===== config.mk =====
export PLATFORM = ihp-sg13g2
export DESIGN_NAME = mem_bist
export DESIGN_NICKNAME = d
export VERILOG_FILES = /design/src/rtl/mem_bist_pkg.sv /design/src/rtl/mem_bist_pattern.sv /design/src/rtl/mem_bist.sv
export SDC_FILE = /design/constraint.sdc
export NUM_CORES = 1
export LEC_CHECK = 0
export ABC_AREA = 0
export BUFFER_PORTS_ARGS = -buffer_cell sg13g2_buf_2
export CAP_MARGIN = 5
export CORE_MARGIN = 20
export CORE_UTILIZATION = 45
export DETAILED_ROUTE_END_ITERATION = 7
export PLACE_DENSITY = 0.76
export SLEW_MARGIN = 20
export SYNTH_ARGS = -nofsm -noshare
export SYNTH_HDL_FRONTEND = slang
export SYNTH_HIERARCHICAL = 1
export SYNTH_SLANG_ARGS = --single-unit

===== constraint.sdc =====
create_clock -name clk -period 4.4 [get_ports clk]
set_clock_uncertainty 0.1 [all_clocks]
set_input_delay 0.22 -clock clk [delete_from_list [all_inputs] [get_ports clk]]
set_output_delay 0.22 -clock clk [all_outputs]
set_load 0.02 [all_outputs]

===== src/rtl/mem_bist_pkg.sv =====
// Shared types and constants for the memory BIST initiator.
package mem_bist_pkg;

    localparam int DATA_W = 32;
    localparam int ADDR_W = 32;

    typedef enum logic [2:0] {
        ST_IDLE = 3'd0,
        ST_WR   = 3'd1,
        ST_RD   = 3'd2,
        ST_WRI  = 3'd3,
        ST_RDI  = 3'd4,
        ST_DONE = 3'd5
    } bist_state_t;

    // A single-word range still needs a 1-bit index register.
    function automatic int idx_width(input int depth);
        return (depth > 1) ? $clog2(depth) : 1;
    endfunction

endpackage


===== src/rtl/mem_bist_pattern.sv =====
// March pattern generator: {index, ~index} in 16-bit halves, optionally inverted.
// Shared by the write-data path and the read-compare path, so both always agree.
module mem_bist_pattern
    import mem_bist_pkg::*;
#(
    parameter int IDX_W = 8
) (
    input  logic [IDX_W-1:0]  i_index,
    input  logic              i_invert,
    output logic [DATA_W-1:0] o_pattern
);

    logic [15:0] w_idx16;

    // Index is zero-extended (or truncated) to 16 bits before forming the halves.
    assign w_idx16   = 16'(i_index);
    assign o_pattern = {w_idx16, ~w_idx16} ^ {DATA_W{i_invert}};

endmodule


===== src/rtl/mem_bist.sv =====
// Memory BIST initiator: 4-phase march (write P, read P, write ~P, read ~P)
// over DEPTH_WORDS words starting at ADDR_BASE. Stops at the first mismatch
// and records its address and read data.
//
// state   | meaning
// --------+-----------------------------------------------
// ST_IDLE | no test run since reset; memory port quiet
// ST_WR   | writing P(i), one word per cycle
// ST_RD   | reading and comparing against P(i)
// ST_WRI  | writing ~P(i)
// ST_RDI  | reading and comparing against ~P(i)
// ST_DONE | result valid; waits for a new start
module mem_bist
    import mem_bist_pkg::*;
#(
    parameter logic [ADDR_W-1:0] ADDR_BASE   = 32'h0,
    parameter int                DEPTH_WORDS = 256
) (
    input  logic              clk,
    input  logic              rst,
    input  logic              start_i,
    output logic              busy_o,
    output logic              done_o,
    output logic              pass_o,
    output logic [ADDR_W-1:0] fail_addr_o,
    output logic [DATA_W-1:0] fail_data_o,
    output logic              data_ce_o,
    output logic              data_we_o,
    output logic [ADDR_W-1:0] data_addr_o,
    output logic [DATA_W-1:0] data_o,
    input  logic [DATA_W-1:0] data_i
);

    localparam int               IDX_W    = idx_width(DEPTH_WORDS);
    localparam logic [IDX_W-1:0] LAST_IDX = IDX_W'(DEPTH_WORDS - 1);

    bist_state_t       r_state;
    bist_state_t       w_state_nxt;
    logic [IDX_W-1:0]  r_index;
    logic [IDX_W-1:0]  w_index_nxt;
    logic [IDX_W-1:0]  w_index_inc;
    logic              r_pass;
    logic              w_pass_nxt;
    logic [ADDR_W-1:0] r_fail_addr;
    logic [ADDR_W-1:0] w_fail_addr_nxt;
    logic [DATA_W-1:0] r_fail_data;
    logic [DATA_W-1:0] w_fail_data_nxt;

    logic              w_busy;
    logic              w_write;
    logic              w_read;
    logic              w_invert;
    logic              w_last;
    logic              w_mismatch;
    logic [DATA_W-1:0] w_pattern;
    logic [ADDR_W-1:0] w_addr;

    mem_bist_pattern #(
        .IDX_W (IDX_W)
    ) u_pattern (
        .i_index   (r_index),
        .i_invert  (w_invert),
        .o_pattern (w_pattern)
    );

    // Phase decode, address generation and compare, all from registered state.
    always_comb begin
        w_write     = (r_state == ST_WR)  || (r_state == ST_WRI);
        w_read      = (r_state == ST_RD)  || (r_state == ST_RDI);
        w_invert    = (r_state == ST_WRI) || (r_state == ST_RDI);
        w_busy      = w_write || w_read;
        w_last      = (r_index == LAST_IDX);
        w_index_inc = w_last ? '0 : r_index + IDX_W'(1);
        w_addr      = ADDR_BASE + (ADDR_W'(r_index) << 2);
        w_mismatch  = w_read && (data_i != w_pattern);
    end

    // Moore memory-port outputs; the port is fully quiet outside the march phases.
    always_comb begin
        busy_o      = w_busy;
        done_o      = (r_state == ST_DONE);
        pass_o      = r_pass;
        fail_addr_o = r_fail_addr;
        fail_data_o = r_fail_data;
        data_ce_o   = w_busy;
        data_we_o   = w_write;
        data_addr_o = w_busy  ? w_addr    : '0;
        data_o      = w_write ? w_pattern : '0;
    end

    // Next-state, index and result logic.
    always_comb begin
        w_state_nxt     = r_state;
        w_index_nxt     = r_index;
        w_pass_nxt      = r_pass;
        w_fail_addr_nxt = r_fail_addr;
        w_fail_data_nxt = r_fail_data;
        unique case (r_state)
            ST_IDLE, ST_DONE: begin
                if (start_i) begin
                    w_state_nxt     = ST_WR;
                    w_index_nxt     = '0;
                    w_pass_nxt      = 1'b0;
                    w_fail_addr_nxt = '0;
                    w_fail_data_nxt = '0;
                end
            end
            ST_WR, ST_WRI: begin
                w_index_nxt = w_index_inc;
                if (w_last) begin
                    w_state_nxt = (r_state == ST_WR) ? ST_RD : ST_RDI;
                end
            end
            ST_RD, ST_RDI: begin
                if (w_mismatch) begin
                    // First mismatch ends the test; later words are never visited.
                    w_state_nxt     = ST_DONE;
                    w_index_nxt     = '0;
                    w_pass_nxt      = 1'b0;
                    w_fail_addr_nxt = w_addr;
                    w_fail_data_nxt = data_i;
                end else begin
                    w_index_nxt = w_index_inc;
                    if (w_last) begin
                        if (r_state == ST_RD) begin
                            w_state_nxt = ST_WRI;
                        end else begin
                            w_state_nxt = ST_DONE;
                            w_pass_nxt  = 1'b1;
                        end
                    end
                end
            end
            default: begin
                w_state_nxt = ST_IDLE;
                w_index_nxt = '0;
            end
        endcase
    end

    // State and result registers; reset aborts any test in flight.
    always_ff @(posedge clk or negedge rst) begin
        if (!rst) begin
            r_state     <= ST_IDLE;
            r_index     <= '0;
            r_pass      <= 1'b0;
            r_fail_addr <= '0;
            r_fail_data <= '0;
        end else begin
            r_state     <= w_state_nxt;
            r_index     <= w_index_nxt;
            r_pass      <= w_pass_nxt;
            r_fail_addr <= w_fail_addr_nxt;
            r_fail_data <= w_fail_data_nxt;
        end
    end

endmodule

==> results of run 1 <==
==> cell families (layout without fill, tap and decap cells) <==
| kind of cell | after synthesis | in the layout | share of synthesized area [%] |
|---|---|---|---|
| flops | 52 | 52 | 41.3 |
| simple gates | 141 | 141 | 21.3 |
| other cells | 1 | 48 | 0.118 |
| compound gates | 56 | 56 | 8.59 |
| buf+inv | 130 | 222 | 15.7 |
| xor+xnor | 55 | 55 | 13.0 |
==> cell usage after synthesis (all sizes together) (5+ instances only) <==
| cell type | n |
|---|---|
| a21oi | 7 |
| and2 | 43 |
| buf | 85 |
| dfrbpq | 52 |
| inv | 45 |
| nand2 | 7 |
| nand3 | 45 |
| nand4 | 10 |
| nor2 | 15 |
| nor4 | 5 |
| o21ai | 44 |
| xnor2 | 43 |
| xor2 | 12 |
==> layout by cell type, fill, tap and decap left out <==
master      n
nor4_2      2
nand3_1    45
or2_1       4
nand2_1     7
nor2b_1     2
nor4_1      3
tielo      48
buf_2     119
nand4_1    10
a21oi_1     6
a21o_1      2
buf_4       9
a22oi_1     2
nand2b_1    2
and4_1      2
xnor2_1    43
inv_1      49
a221oi_1    1
and2_1     42
nor3_1      4
o21ai_1    44
buf_1      45
or4_1       2
dfrbpq_1   52
and2_2      1
nor2_1     15
a21oi_2     1
xor2_1     12
==> cell type report <==
cell class,instances,area (sq um)
fillers,747,5890
multi-input cells,252,2640
flip-flops and latches,52,2550
repair buffers,164,1410
tie cells,48,348
inverters,45,245
clock buffers,9,131
clock inverters,4,21.8
==> state kept, by name, indices dropped and copies added (netlist names) <==
signal       count
r_state          3
r_index          8
fail_data_o     32
pass_o           1
fail_addr_o      8
==> metrics by stage <==
step	setup slack (ns)	util [%]
after floorplan	2.34	-
after global placement	1.41	54.3
after detailed placement	1.20	54.3
after CTS	1.20	55.5
after global routing	0.909	55.5
final	1.15	55.5
==> critical path, delay by kind of cell, from the launching register on <==
kind	cells	cell delay, ns
AO/OA/AOI/OAI	2	0.14
AND/OR/NAND/NOR	5	0.73
XOR/XNOR	1	0.12
flip-flops	1	0.23
buffers and inverters	10	1.80
==> metal layers <==
layer | part of all wire (%) | vias up
Metal5 | 0.21 | -
Metal4 | 3.8 | 3
Metal2 | 49 | 1410
Metal3 | 47 | 93
Metal1 | - | 1615
==> worst min-delay path by stage <==
| stage | startpoint | endpoint | slack (ns) | cells after the start |
|---|---|---|---|---|
| global route | data_i[17] | fail_data_o[17] | 0.04 | 3 |
| floorplan | rst | fail_addr_o[2] | 0.22 | 0 |
| CTS | data_i[20] | fail_data_o[20] | 0.05 | 3 |
| finish | data_i[20] | fail_data_o[20] | 0.06 | 3 |
| detailed placement | fail_data_o[11] | fail_data_o[11] | 0.19 | 2 |
| global placement | fail_data_o[16] | fail_data_o[16] | 0.19 | 2 |
==> power breakdown <==
group          total, mW  switching (mW)  internal, mW
logic              0.432           0.252         0.180
registers          0.774          0.0516         0.723
clock network      0.179           0.101        0.0782
==> reports/qor.txt, run 1 <==
unrepaired setup endpoints after global routing: false
Design Power: 1.39 mW
Max-Slew Margin vs Limit: 82.6%
critical path class: reg -> reg
Final GP Congestion: 0.539
GR Metal3 Demand/Resource: 13.6%
Post-Syn Area: 6160 sq um
P&R area growth vs syn: 19.1%
post-route clock period utilization: 73.8%
Synth top area share: 41.3%
peak supply drop: 0.00328 V
cts repair resizes: 0
Required @ worst endpoint: 4.41 ns
CTS sink count: 52
GRT Resource Usage Total: 8.14%
Syn Inst Count: 435
Root Driver: buf_4
total CTS buffers: 9
worst reg-to-reg setup slack: 1.15 ns
Worst-Margin Slew: 0.436 ns
setup violators final: 0
via count: 3121
busiest grt layer: Metal2
initial cell density of the core: 46.6%
RR Endpoint: fail_data_o[6]
Inst Count DP: 561
ANT nets after route: 0
worst hold margin: 0.0627 ns
Die H: 157 microns
I/O pin count: 168
final WL: 15400 microns
Slew Limit Fails: 0
row count: 30
Area contributors post-synth: dfrbpq_1 41%, xnor2_1 10%, buf_1 9.2%
initial antenna violation count: 0
Synth area leader: dfrbpq_1
number of global-route vias before repair: 3129
Die W: 157 microns
clock buffer depth: 2
post-synth cell types: 29
cts hold-fix bufs: 0
number of port buffers: 119
crit end category: flip-flop
Leak: 405 nW
CP max stage cell: dfrbpq_1
fmax: 0.308 GHz
Post-Layout Cell Count: 574
die area: 24700 sq um
max-fanout violation count: 0
reg2reg path depth: 18
Iter 0 DRT Violations: 193
Metal3 WL: 7310 microns
first-pass GRT wire length: 22100 microns
sequential fraction of the synthesis area: 41.3%
Core ar.: 13200 sq um
n_diodes: 0
crit path launch: r_state[0]
#FFs+latches synth: 52
Metal2 GRT Util: 19.4%
clock latency on the worst-skew pair: 0.23 ns
wire per inst: 26.9 microns
synth warn: 4
share of layout cells above drive strength 1: 23.0%
post-CTS setup buffers: 0
CTS tree: done
Remaining DRCs: 0
GR Layer Usage Metal4: 0.283%
PwrDens: 189 nW/um^2
Avg Inst Size Synth: 14.2 sq um
Most used DFF post-synth: dfrbpq_1
CP max FO: 8
Setup Total Neg Slack: 0 ns
Metal4 wire len: 582 microns
wl on Metal2: 7510 microns
Tapcells: 0
status: finished, final reports clean
number of max-cap violations: 0
first drt pass iteration count: 4
largest net degree at the start of global routing: 9
clk slew on worst S/H paths: 0.05 ns
Worst path most repeated cell: buf_1
Placed Area: 7190 sq um
Worst setup SP type: flip-flop
vias per cell: 5.44
Data arrival, critical path: 3.25 ns
grt total ovfl: 0
Final Hold Vio Count: 0
HPWL reported at the end of detailed placement: 13100 microns
worst min path class: in -> reg
Slowest Stage Delay on Critical Path: 0.23 ns
Setup crit end: fail_data_o[6]
Net count, final: 607
H-tree levels: 3
worst path cell trace: buf_1 -> nor2_1 -> a22oi_1 -> inv_1 -> buf_1 -> buf_1 -> buf_1 -> buf_1 -> buf_1 -> xnor2_1 -> nand4_1 -> nor4_2 -> nand2_1 -> buf_1 -> buf_1 -> buf_1 -> nand3_1 -> o21ai_1
post-layout instance area: 7340 sq um
r2r startpoint: r_state[0]
min Tclk post-route: 3.25 ns
No activity file was read; power rests on OpenSTA's default activity.
==> inputs of run 2 (changes only) <==
--- a/config.mk
+++ b/config.mk
@@ -11,7 +11,7 @@
 export CORE_MARGIN = 20
 export CORE_UTILIZATION = 45
 export DETAILED_ROUTE_END_ITERATION = 7
-export PLACE_DENSITY = 0.76
+export PLACE_DENSITY = 0.79
 export SLEW_MARGIN = 20
 export SYNTH_ARGS = -nofsm -noshare
 export SYNTH_HDL_FRONTEND = slang
==> constraint.sdc (replaced) <==
create_clock -name clk -period 2.8 [get_ports clk]
set_clock_uncertainty 0.1 [all_clocks]
set_input_delay 0.14 -clock clk [delete_from_list [all_inputs] [get_ports clk]]
set_output_delay 0.14 -clock clk [all_outputs]
set_load 0.02 [all_outputs]
==> run 2 against run 1 <==
Sequential power is 56% higher. First-iteration DRC count shrank 10%. Combinational power increased by 64%. Routed wire length up 6.5%. Global-route usage grew 0.76 points. Via count grew 7.3%. Total power rose by 59%. Highest routed layer is now Metal4.
==> reports/qor.txt, run 2 (same netlist as run 1, synthesis figures left out) <==
min Tclk post-route: 2.55 ns (was 3.25 ns)
Die W: 157 microns (unchanged)
number of global-route vias before repair: 3379 (was 3129)
combinational share of power: 32.1% (was 31.2%)
register share of total power: 55.0% (was 55.9%)
I/O pin count: 168 (unchanged)
clk slew on worst S/H paths: 0.05 ns (about the same)
PwrDens: 280 nW/um^2 (was 189 nW/um^2)
CTS sink count: 52 (unchanged)
pre-CTS setup slack: 0.134 ns (was 1.20 ns)
Metal3 WL: 7720 microns (was 7310 microns)
max-fanout violation count: 0 (unchanged)
unrepaired setup endpoints after global routing: false (unchanged)
Max-Slew Margin vs Limit: 83.2% (was 82.6%)
fmax: 0.392 GHz (was 0.308 GHz)
number of port buffers: 119 (unchanged)
Post-Layout Cell Count: 606 (was 574)
final WL: 16400 microns (was 15400 microns)
HPWL reported at the end of detailed placement: 13200 microns (was 13100 microns)
CP max stage cell: nor4_2 (was dfrbpq_1)
hold path startpoint: start_i (was data_i[20])
most common cell after layout, fill and taps aside: buf_2 (unchanged)
Core ar.: 13200 sq um (unchanged)
crit path launch: r_state[1] (was r_state[0])
post-route clock period utilization: 91.2% (was 73.8%)
first-pass GRT wire length: 24000 microns (was 22100 microns)
clock latency on the worst-skew pair: 0.24 ns (was 0.23 ns)
setup violators final: 0 (unchanged)
total CTS buffers: 9 (unchanged)
Slowest Stage Delay on Critical Path: 0.21 ns (was 0.23 ns)
Fillers: 715 (was 747)
Iter 0 DRT Violations: 173 (was 193)
Worst Slack Setup Final: 0.247 ns (was 1.15 ns)
initial antenna violation count: 0 (unchanged)
clock buffer depth: 2 (unchanged)
GRT Resource Usage Total: 8.89% (was 8.14%)
Remaining DRCs: 0 (unchanged)
P&R area growth vs syn: 27.9% (was 19.1%)
CP max FO: 8 (unchanged)
ANT nets after route: 0 (unchanged)
initial cell density of the core: 46.6% (unchanged)
delay-heaviest family, CP: buffers and inverters (unchanged)
Int Pwr: 1.57 mW (was 0.981 mW)
sw frac: 29.0% (was 29.2%)
Worst-Margin Slew: 0.421 ns (was 0.436 ns)
share of layout cells above drive strength 1: 22.4% (was 23.0%)
Net count, final: 639 (was 607)
Root Driver: buf_4 (unchanged)
CTS tree: done (unchanged)
wl on Metal2: 8070 microns (was 7510 microns)
Metal4 wire len: 655 microns (was 582 microns)
n_diodes: 0 (unchanged)
grt total ovfl: 0 (unchanged)
Required @ worst endpoint: 2.81 ns (was 4.41 ns)
NetSw: 0.641 mW (was 0.405 mW)
max reg flops: 32 (unchanged)
share of total power in the clock network: 12.9% (about the same)
die area: 24700 sq um (unchanged)
Final Hold Vio Count: 0 (unchanged)
largest net degree at the start of global routing: 9 (unchanged)
Data arrival, critical path: 2.56 ns (was 3.25 ns)
wire per inst: 27.1 microns (was 26.9 microns)
Die H: 157 microns (unchanged)
first drt pass iteration count: 4 (unchanged)
via count: 3349 (was 3121)
vias per cell: 5.53 (was 5.44)
row count: 30 (unchanged)
worst path cell trace: buf_1 -> nor2_1 -> a22oi_1 -> inv_2 -> buf_1 -> xnor2_1 -> xnor2_1 -> nand4_1 -> nor4_2 -> and2_2 -> a21oi_2 -> buf_1 -> buf_1 -> o21ai_1 (was buf_1 -> nor2_1 -> a22oi_1 -> inv_1 -> buf_1 -> buf_1 -> buf_1 -> buf_1 -> buf_1 -> xnor2_1 -> nand4_1 -> nor4_2 -> nand2_1 -> buf_1 -> buf_1 -> buf_1 -> nand3_1 -> o21ai_1)
Worst path most repeated cell: buf_1 (unchanged)
Setup Total Neg Slack: 0 ns (unchanged)
critical path class: reg -> reg (unchanged)
status: finished, final reports clean (unchanged)
H-tree levels: 3 (unchanged)
Inst Count DP: 560 (was 561)
Final GP Congestion: 0.552 (was 0.539)
crit end category: flip-flop (unchanged)
Slew Limit Fails: 0 (unchanged)
Worst setup SP type: flip-flop (unchanged)
WP buf/inv: 5 (was 10)
highest-count cells in the layout ignoring fill and taps: 121 x buf_2, 52 x dfrbpq_1, 48 x inv_1, 48 x tielo, 45 x nand3_1 (was 119 x buf_2, 52 x dfrbpq_1, 49 x inv_1)
Leak: 385 nW (was 405 nW)
r2r startpoint: r_state[1] (was r_state[0])
number of max-cap violations: 0 (unchanged)
peak supply drop: 0.00374 V (was 0.00328 V)
worst min path class: in -> reg (unchanged)
Final Util: 59.6% (was 55.5%)
Tapcells: 0 (unchanged)
[run 2: final timing paths]
kind	slack, ns	cells past startpoint	endpoint
worst max-delay path	0.25	14	fail_data_o[12]
min in group asynchronous	0.37	2	fail_data_o[9]
worst min register to register	0.20	2	fail_addr_o[9]
worst min-delay path	0.09	4	r_index[1]
worst max register to register	0.25	14	fail_data_o[12]
max in group asynchronous	1.48	5	fail_addr_o[9]
[run 2: layout make-up]
cell class	instances	area (sq um)	share of cell area (%)
Multi-Input combinational cell	252	2640	33.5
Sequential cell	52	2550	32.3
Timing Repair Buffer	196	1950	24.7
Tie cell	48	348	4.42
Inverter	45	247	3.13
Clock buffer	9	131	1.66
Clock inverter	4	21.8	0.276
[run 2: power by group through the flow]
stage	clock network, mW	logic (mW)	registers (mW)
final	0.285	0.709	1.21
after global routing	0.322	0.763	1.22
after CTS	0.296	0.707	1.21
after detailed placement	0	0.675	1.23
after global placement	0	0.663	1.22
after floorplan	0	0.383	1.25
[run 2: what timing repair did]
| action | CTS | global route |
|---|---|---|
| gates resized for setup | 0 | 3 |
| setup endpoints to repair | 0 | 31 |
| endpoints found under the hold margin | 35 | 0 |
| hold buffers | 33 | 0 |
| setup buffers | 0 | 0 |
[run 2: metrics by stage]
stage               instance area, sq um  hold WS, ns  power, mW
floorplan                           6500        0.137       1.63
global placement                    7190        0.190       1.89
detailed placement                  7190        0.190       1.90
CTS                                 7880       0.0749       2.22
global route                        7880        0.100       2.31
finish                              7880       0.0890       2.21
[run 2: layer usage]
layer	GRT usage, %	part of all wire [%]	vias up
Metal4	0.226	4.0	0
Metal2	21.9	49	1538
Metal3	14.4	47	132
Metal5	0	0	-
Metal1	-	-	1679
[run 2: tightest hold or removal path: cells and delay by family]
family,cells,cell delay (ns)
simple gates,2,0.14
buf+inv,1,0.07
compound gates,1,0.05
